$ cat src/rtl/alu_op_sequencer.sv
// alu_op_sequencer: accepts one ALU operation, strobes the ALU, captures C into ZHigh/ZLow, returns it.
// Optional build macro ALU_CHECK_EN adds an internal ALU reference model whose mismatches raise rsp_err.
module alu_op_sequencer #(
  parameter int DATA_W = 32,
  parameter int CNT_W  = 16
) (
  input  logic                clock,
  input  logic                clear,
  input  logic                req_valid,
  output logic                req_ready,
  input  logic [3:0]          req_op,
  input  logic [DATA_W-1:0]   req_a,
  input  logic [DATA_W-1:0]   req_b,
  output logic [DATA_W-1:0]   y_out,
  output logic [DATA_W-1:0]   bus_out,
  output logic                alu_add,
  output logic                alu_incpc,
  output logic                alu_and,
  output logic                alu_or,
  output logic                alu_branch,
  input  logic [2*DATA_W-1:0] alu_c,
  output logic                rsp_valid,
  input  logic                rsp_ready,
  output logic [DATA_W-1:0]   rsp_lo,
  output logic [DATA_W-1:0]   rsp_hi,
  output logic                rsp_err,
  output logic [CNT_W-1:0]    stat_ops,
  output logic [1:0]          dbg_state
);

  localparam logic [3:0] OP_AND    = 4'b0000;
  localparam logic [3:0] OP_OR     = 4'b0001;
  localparam logic [3:0] OP_ADD    = 4'b0100;
  localparam logic [3:0] OP_INCPC  = 4'b1101;
  localparam logic [3:0] OP_BRANCH = 4'b1110;

  typedef enum logic [1:0] {
    S_IDLE    = 2'd0,
    S_EXEC    = 2'd1,
    S_CAPTURE = 2'd2,
    S_RESP    = 2'd3
  } state_t;

  state_t            state_q;
  state_t            state_d;
  logic [3:0]        op_q;
  logic [DATA_W-1:0] z_low;
  logic [DATA_W-1:0] z_high;
  logic              accept;
  logic              req_legal;
  logic              strobe_on;
  logic              rsp_done;
  logic              check_fail;

  function automatic logic op_is_legal(input logic [3:0] op);
    case (op)
      OP_AND, OP_OR, OP_ADD, OP_INCPC, OP_BRANCH: return 1'b1;
      default:                                    return 1'b0;
    endcase
  endfunction

  assign req_legal = op_is_legal(req_op);

  // Handshakes: a transfer happens on a rising edge where valid && ready are both high.
  // A producer holds valid and its payload until that edge; ready never waits on valid
  // combinationally except through clear. Requests are taken only in IDLE (one op in flight),
  // and the response payload stays frozen for as long as rsp_valid is high without rsp_ready.
  always_comb begin
    state_d   = state_q;
    req_ready = 1'b0;
    accept    = 1'b0;
    case (state_q)
      S_IDLE: begin
        req_ready = !clear;
        accept    = req_valid && !clear;
        if (req_valid) state_d = req_legal ? S_EXEC : S_RESP;
      end
      S_EXEC:    state_d = S_CAPTURE;
      S_CAPTURE: state_d = S_RESP;
      S_RESP:    if (rsp_ready) state_d = S_IDLE;
      default:   state_d = S_IDLE;
    endcase
  end

  // The strobe is a pure decode of the latched op, so at most one can ever be high.
  always_comb begin
    strobe_on  = (state_q == S_EXEC) || (state_q == S_CAPTURE);
    alu_add    = 1'b0;
    alu_incpc  = 1'b0;
    alu_and    = 1'b0;
    alu_or     = 1'b0;
    alu_branch = 1'b0;
    if (strobe_on) begin
      case (op_q)
        OP_ADD:    alu_add    = 1'b1;
        OP_INCPC:  alu_incpc  = 1'b1;
        OP_AND:    alu_and    = 1'b1;
        OP_OR:     alu_or     = 1'b1;
        OP_BRANCH: alu_branch = 1'b1;
        default:   ;
      endcase
    end
  end

  assign rsp_valid = (state_q == S_RESP);
  assign rsp_done  = rsp_valid && rsp_ready;
  assign rsp_lo    = z_low;
  assign rsp_hi    = z_high;
  assign dbg_state = state_q;

`ifdef ALU_CHECK_EN
  // Reference ALU: operands come from the held y_out/bus_out, upper half is always zero.
  logic [DATA_W-1:0] model_lo;

  always_comb begin
    model_lo = '0;
    case (op_q)
      OP_AND:    model_lo = y_out & bus_out;
      OP_OR:     model_lo = y_out | bus_out;
      OP_ADD:    model_lo = y_out + bus_out;
      OP_INCPC:  model_lo = bus_out + DATA_W'(1);
      OP_BRANCH: model_lo = y_out + bus_out + DATA_W'(1);
      default:   model_lo = '0;
    endcase
  end

  assign check_fail = (alu_c != {{DATA_W{1'b0}}, model_lo});
`else
  assign check_fail = 1'b0;
`endif

  always_ff @(posedge clock) begin
    if (clear) begin
      state_q  <= S_IDLE;
      op_q     <= '0;
      y_out    <= '0;
      bus_out  <= '0;
      z_low    <= '0;
      z_high   <= '0;
      rsp_err  <= 1'b0;
      stat_ops <= '0;
    end else begin
      state_q <= state_d;
      if (accept) begin
        op_q <= req_op;
        if (req_legal) begin
          y_out   <= req_a;
          bus_out <= req_b;
          rsp_err <= 1'b0;
        end else begin
          // Illegal ops skip the ALU entirely and report a zero result.
          z_low   <= '0;
          z_high  <= '0;
          rsp_err <= 1'b1;
        end
      end
      if (state_q == S_CAPTURE) begin
        z_low  <= alu_c[DATA_W-1:0];
        z_high <= alu_c[2*DATA_W-1:DATA_W];
        if (check_fail) rsp_err <= 1'b1;
      end
      if (rsp_done) stat_ops <= stat_ops + CNT_W'(1);
    end
  end

  a_strobe_onehot: assert property (@(posedge clock) disable iff (clear)
    $onehot0({alu_add, alu_incpc, alu_and, alu_or, alu_branch}));

  a_rsp_stable: assert property (@(posedge clock) disable iff (clear)
    (rsp_valid && !rsp_ready) |=> ($stable(rsp_lo) && $stable(rsp_hi) && $stable(rsp_err)));

  a_ready_only_idle: assert property (@(posedge clock) disable iff (clear)
    req_ready |-> (state_q == S_IDLE));

endmodule
$ cat config.mk
export PLATFORM = ihp-sg13g2
export DESIGN_NAME = alu_op_sequencer
export DESIGN_NICKNAME = d
export VERILOG_FILES = /design/src/rtl/alu_op_sequencer.sv
export SDC_FILE = /design/constraint.sdc
export NUM_CORES = 1
export LEC_CHECK = 0
export BUFFER_PORTS_ARGS = -buffer_cell sg13g2_buf_2
export CORE_ASPECT_RATIO = 2
export CORE_MARGIN = 18
export CORE_UTILIZATION = 30
export CTS_CLUSTER_SIZE = 5
export DETAILED_ROUTE_END_ITERATION = 7
export PLACE_DENSITY = 0.54
export REMOVE_ABC_BUFFERS = 1
export SYNTH_ARGS = -nofsm -noshare
export SYNTH_HDL_FRONTEND = slang
export SYNTH_SLANG_ARGS = --single-unit
$ cat constraint.sdc
create_clock -name clock -period 1 [get_ports clock]
set_input_delay 0 -clock clock [delete_from_list [all_inputs] [get_ports clock]]
set_output_delay 0 -clock clock [all_outputs]
set_load 0.05 [all_outputs]
==> results.md <==
Worst setup path:
- The path depth of the worst reg2reg path is 7.
- Tracing the worst setup path back leads to its startpoint at dbg_state[0].
- The critical path data arrival time is between 1000 and 1500 ps.
- The signal on the critical path passes through buf_2, nor3_2, and2_1, nor2b_2, buf_8, buf_16, mux2_1.
- For the worst setup path, the data required time is 1170 ps.
- The type of destination of the critical path is a flop.
- The register-to-register path setup slack is -170 ps.
- In this run the critical register-to-register path is captured at bus_out[28].
- The critical path is of the reg -> reg type.
- Along the worst path, the maximum fanout reaches 8.
- The slowest library cell on the worst path is sg13g2_dfrbpq_2.
- The largest single stage delay on the critical path is 190 ps.
- The number of buffer and inverter instances along the worst setup path is 3.
- Broken down by cell family, the worst path's largest delay share belongs to simple AND/OR/NAND/NOR gates.
- The startpoint kind of the worst setup timing path is a flop.
- In this run the critical register-to-register path is launched from dbg_state[0].

Power and ir drop:
- The largest vdd supply drop is between 20000 and 25000 µV.
- Power spread over the standard cell area amounts to around 930 mW/mm².
- The analysis attributes to cell leakage a power of between 1000 and 1500 nW.
- The post-route total power is between 0.02 and 0.025 W.

Die:
- The die covers 0.0576 mm².
- The core outline area is a little over 0.04 mm².
- The number of tap cells added at floorplan is 0.
- The standard-cell row count is between 70 and 80.
- The die boundary height is between 300 and 400 µm.
- The number of ports placed on the die boundary is 290.
- The horizontal die dimension is around 180 µm.
- Once the floorplan was initialized, standard cells occupied between 30% and 40% of the core.

STA:
- The final critical-path share of the clock period is 117%.
- The maximum clock frequency is between 800 and 900 MHz.
- The remaining max-slew budget at the tightest pin is 91.1%.
- Setup repair after global routing could not meet its margin everywhere.
- The max-fanout violation count is 1.
- The setup skew after layout is around 4.7 ps.
- The count of endpoints failing hold in the final timing report came to 0.
- The number of pins exceeding their max-slew limit in the final report is 0.
- For the pin with the worst max-slew slack, the measured transition is about 220 ps.
- The post-layout worst setup margin is -173 ps.
- The final critical path time including I/O delays and setup is approximately 1200 ps.
- Setup violations remaining at the end of the flow were counted as about 140.

Place:
- The total placed instance area is between 0.015 and 0.02 mm².
- The number of buffers inserted by port buffering is slightly below 300.
- The weighted congestion reported at the end of routability-driven placement is roughly 0.57.
- The detailed placer's ending HPWL is roughly 25000 µm.

Synth:
- The leading register cell type out of synthesis is sg13g2_dfrbpq_1.
- Yosys attributes the largest share of cell area to sg13g2_dfrbpq_1 (60%), sg13g2_mux2_1 (9.8%), sg13g2_nor2b_1 (5.0%).
- After technology mapping, the gate count stands at roughly 620.
- By instance count, the leading cell after synthesis is sg13g2_dfrbpq_1.
- The commonest cells after synthesis are sg13g2_dfrbpq_1 (151), sg13g2_nand2_1 (76), sg13g2_inv_1 (71).
- The portion of the post-synthesis area used by sequential elements is 60.3%.
- Synthesis inferred 151 register bits.
- The total number of yosys warnings is 1.
- The synthesized design spends more area on one cell type than any other, namely sg13g2_dfrbpq_1.
- The fraction of synthesized cell area taken by the top area cell type is between 60% and 70%.
- Synthesis instantiated 29 different standard cells from the library.
- After synthesis the cells add up to around 0.012 mm².
- Dividing the synthesized area by the synthesized cell count gives roughly 20 µm².

Layout:
- The area taken by multi-input logic gates is 0.00399 mm².
- Compared with the post-synthesis result, the final layout area differs by 80.2%.
- The antenna diode instance count is 0.
- The layout cell share with drive strength beyond 1 is ~33%.
- With fillers left out, the area of the finished cells amounts to approximately 0.022 mm².
- The number of filler cells placed in the layout is between 2k and 2.5k.
- The net total in the final layout is 1454.
- In the final layout, flip-flops and latches occupy 0.00740 mm².

Route:
- The detailed router finished its first iteration with roughly 230 violations.
- The number of vias in the routed layout is between 6k and 7k.
- Before antenna repair, the detailed router went through 4 iterations.
- After detailed routing, the average wire length per cell comes to 24.9 µm.
- In the routed design, unresolved DRC markers number 0.
- The routed design has around 33000 µm of wire.
- The number of nets still failing antenna checks after routing is 0.
- The via density per instance is roughly 4.6.

Worst hold path:
- The worst hold path passes through 4 cells.
- The worst hold path begins at clear.
- The end point of the worst hold path is op_q[0].
- The class of the worst hold path is in -> reg.

GRT:
- The first global-routing pass estimated between 40000 and 50000 µm of wire.
- The remaining global-route overflow is 0.
- Global routing used ~7.6% of the available tracks.
- The largest net degree at the start of global routing is 17.
- The initial antenna violation count is 0.
- The number of global-route vias before repair is between 6k and 7k.

Clocking:
- The depth of the CTS H-tree is 5.
- The clock sink count is ~150.
- The clock passes through at most 3 buffers.
- The clock transition at the registers of the reported paths is 20 ps.
- TritonCTS built the clock tree.
- The total CTS buffers is around 50.
- The later pin in the worst-skew pair is clocked with a latency of 290 ps.
- The library cell used as clock root buffer is sg13g2_buf_16.

Outcome:
- The run finished, with violations left.
- The checks that failed: fanout limit, setup timing.

Job:
- The number of max-cap violations is 0.
==> worst max-delay path by stage <==
stage,endpoint,slack [ps],depth (start not counted)
global placement,bus_out[23],-110,6
detailed placement,stat_ops[15],-150,6
finish,bus_out[28],-170,7
CTS,alu_add,-190,6
floorplan,rsp_hi[0],-1740,4
global route,alu_and,-250,6
==> metal layers <==
| metal | vias to the layer above | global-route usage [%] | part of all wire [%] | routed length (µm) |
|---|---|---|---|---|
| Metal5 | - | 0 | 0 | 0 |
| Metal4 | 0 | 0.122 | 1.6 | 530 |
| Metal3 | 55 | 12.0 | 44 | 14600 |
| Metal2 | 2661 | 19.1 | 54 | 17900 |
| Metal1 | 3375 | - | - | - |
==> layout by cell type (no fill, tap or decap), drive strengths merged, types with 2 or more instances in the layout <==
| cell | Yosys | routed |
|---|---|---|
| buf | 37 | 454 |
| dfrbpq | 151 | 151 |
| nor2 | 18 | 18 |
| dlygate4sd3 | 0 | 134 |
| nor3 | 6 | 6 |
| xnor2 | 12 | 12 |
| mux2 | 66 | 66 |
| xor2 | 4 | 4 |
| and2 | 6 | 6 |
| a21o | 4 | 4 |
| nand2 | 76 | 76 |
| o21ai | 67 | 67 |
| nand4 | 4 | 4 |
| tiehi | 1 | 151 |
| a22oi | 2 | 2 |
| inv | 71 | 80 |
| a21oi | 2 | 2 |
| nor4 | 11 | 11 |
| nand2b | 3 | 3 |
| nand3 | 4 | 4 |
| nor2b | 68 | 68 |
==> report_power, final <==
group / internal (W) / switching (W) / total (W)
sequential: 0.00857 / 0.0000970 / 0.00866
clock: 0.00711 / 0.00252 / 0.00963
combinational: 0.00109 / 0.00109 / 0.00218
==> final cells by class <==
class	instances	share of cell area, %
inverter	71	1.75
tie	151	4.96
multi-input combinational	355	18.1
clock inverter	9	0.222
clock buffer	49	10.1
sequential	151	33.5
timing repair buffer	539	31.4
==> cell families after synthesis <==
kind of cell           synth area share, %
flip-flops                            60.3
AND/OR/NAND/NOR                       13.6
AO/OA/AOI/OAI                         5.82
multiplexers                          9.77
buffers and inverters                 8.48
other                               0.0592
XOR/XNOR                              1.89
==> registers in the layout, indices dropped and copies added, names as in the netlist <==
name and cells:
bus_out 32, rsp_hi 32, rsp_lo 32, y_out 32, stat_ops 16, op_q 4, dbg_state 2, rsp_err 1
==> worst min-delay path: cells and delay by family <==
family	cells	cell delay (ps)
AND/OR/NAND/NOR	1	60
buffers and inverters	2	190
AO/OA/AOI/OAI	1	70
==> through the flow <==
step	cells	setup WS (ps)	utilization [%]	hold slack [ps]	setup TNS, ps
detailed placement	1122	-147	40.7	164	-12190
floorplan	728	-1740	-	55.8	-214400
global route	1325	-251	54.6	47.9	-26690
CTS	1318	-192	53.9	4.84	-14910
finish	1325	-173	54.6	62.8	-17470
global placement	1122	-108	40.7	160	-10450
==> what timing repair did <==
| item | in CTS | in global routing |
|---|---|---|
| gates resized for setup | 82 | 32 |
| pin swaps | 23 | 6 |
| setup buffers | 5 | 7 |
| endpoints found under the hold margin | 135 | 0 |
| hold buffers | 134 | 0 |
| cloned | 0 | 0 |
| setup endpoints to repair | 146 | 151 |
No activity file was read; power rests on OpenSTA's default activity.
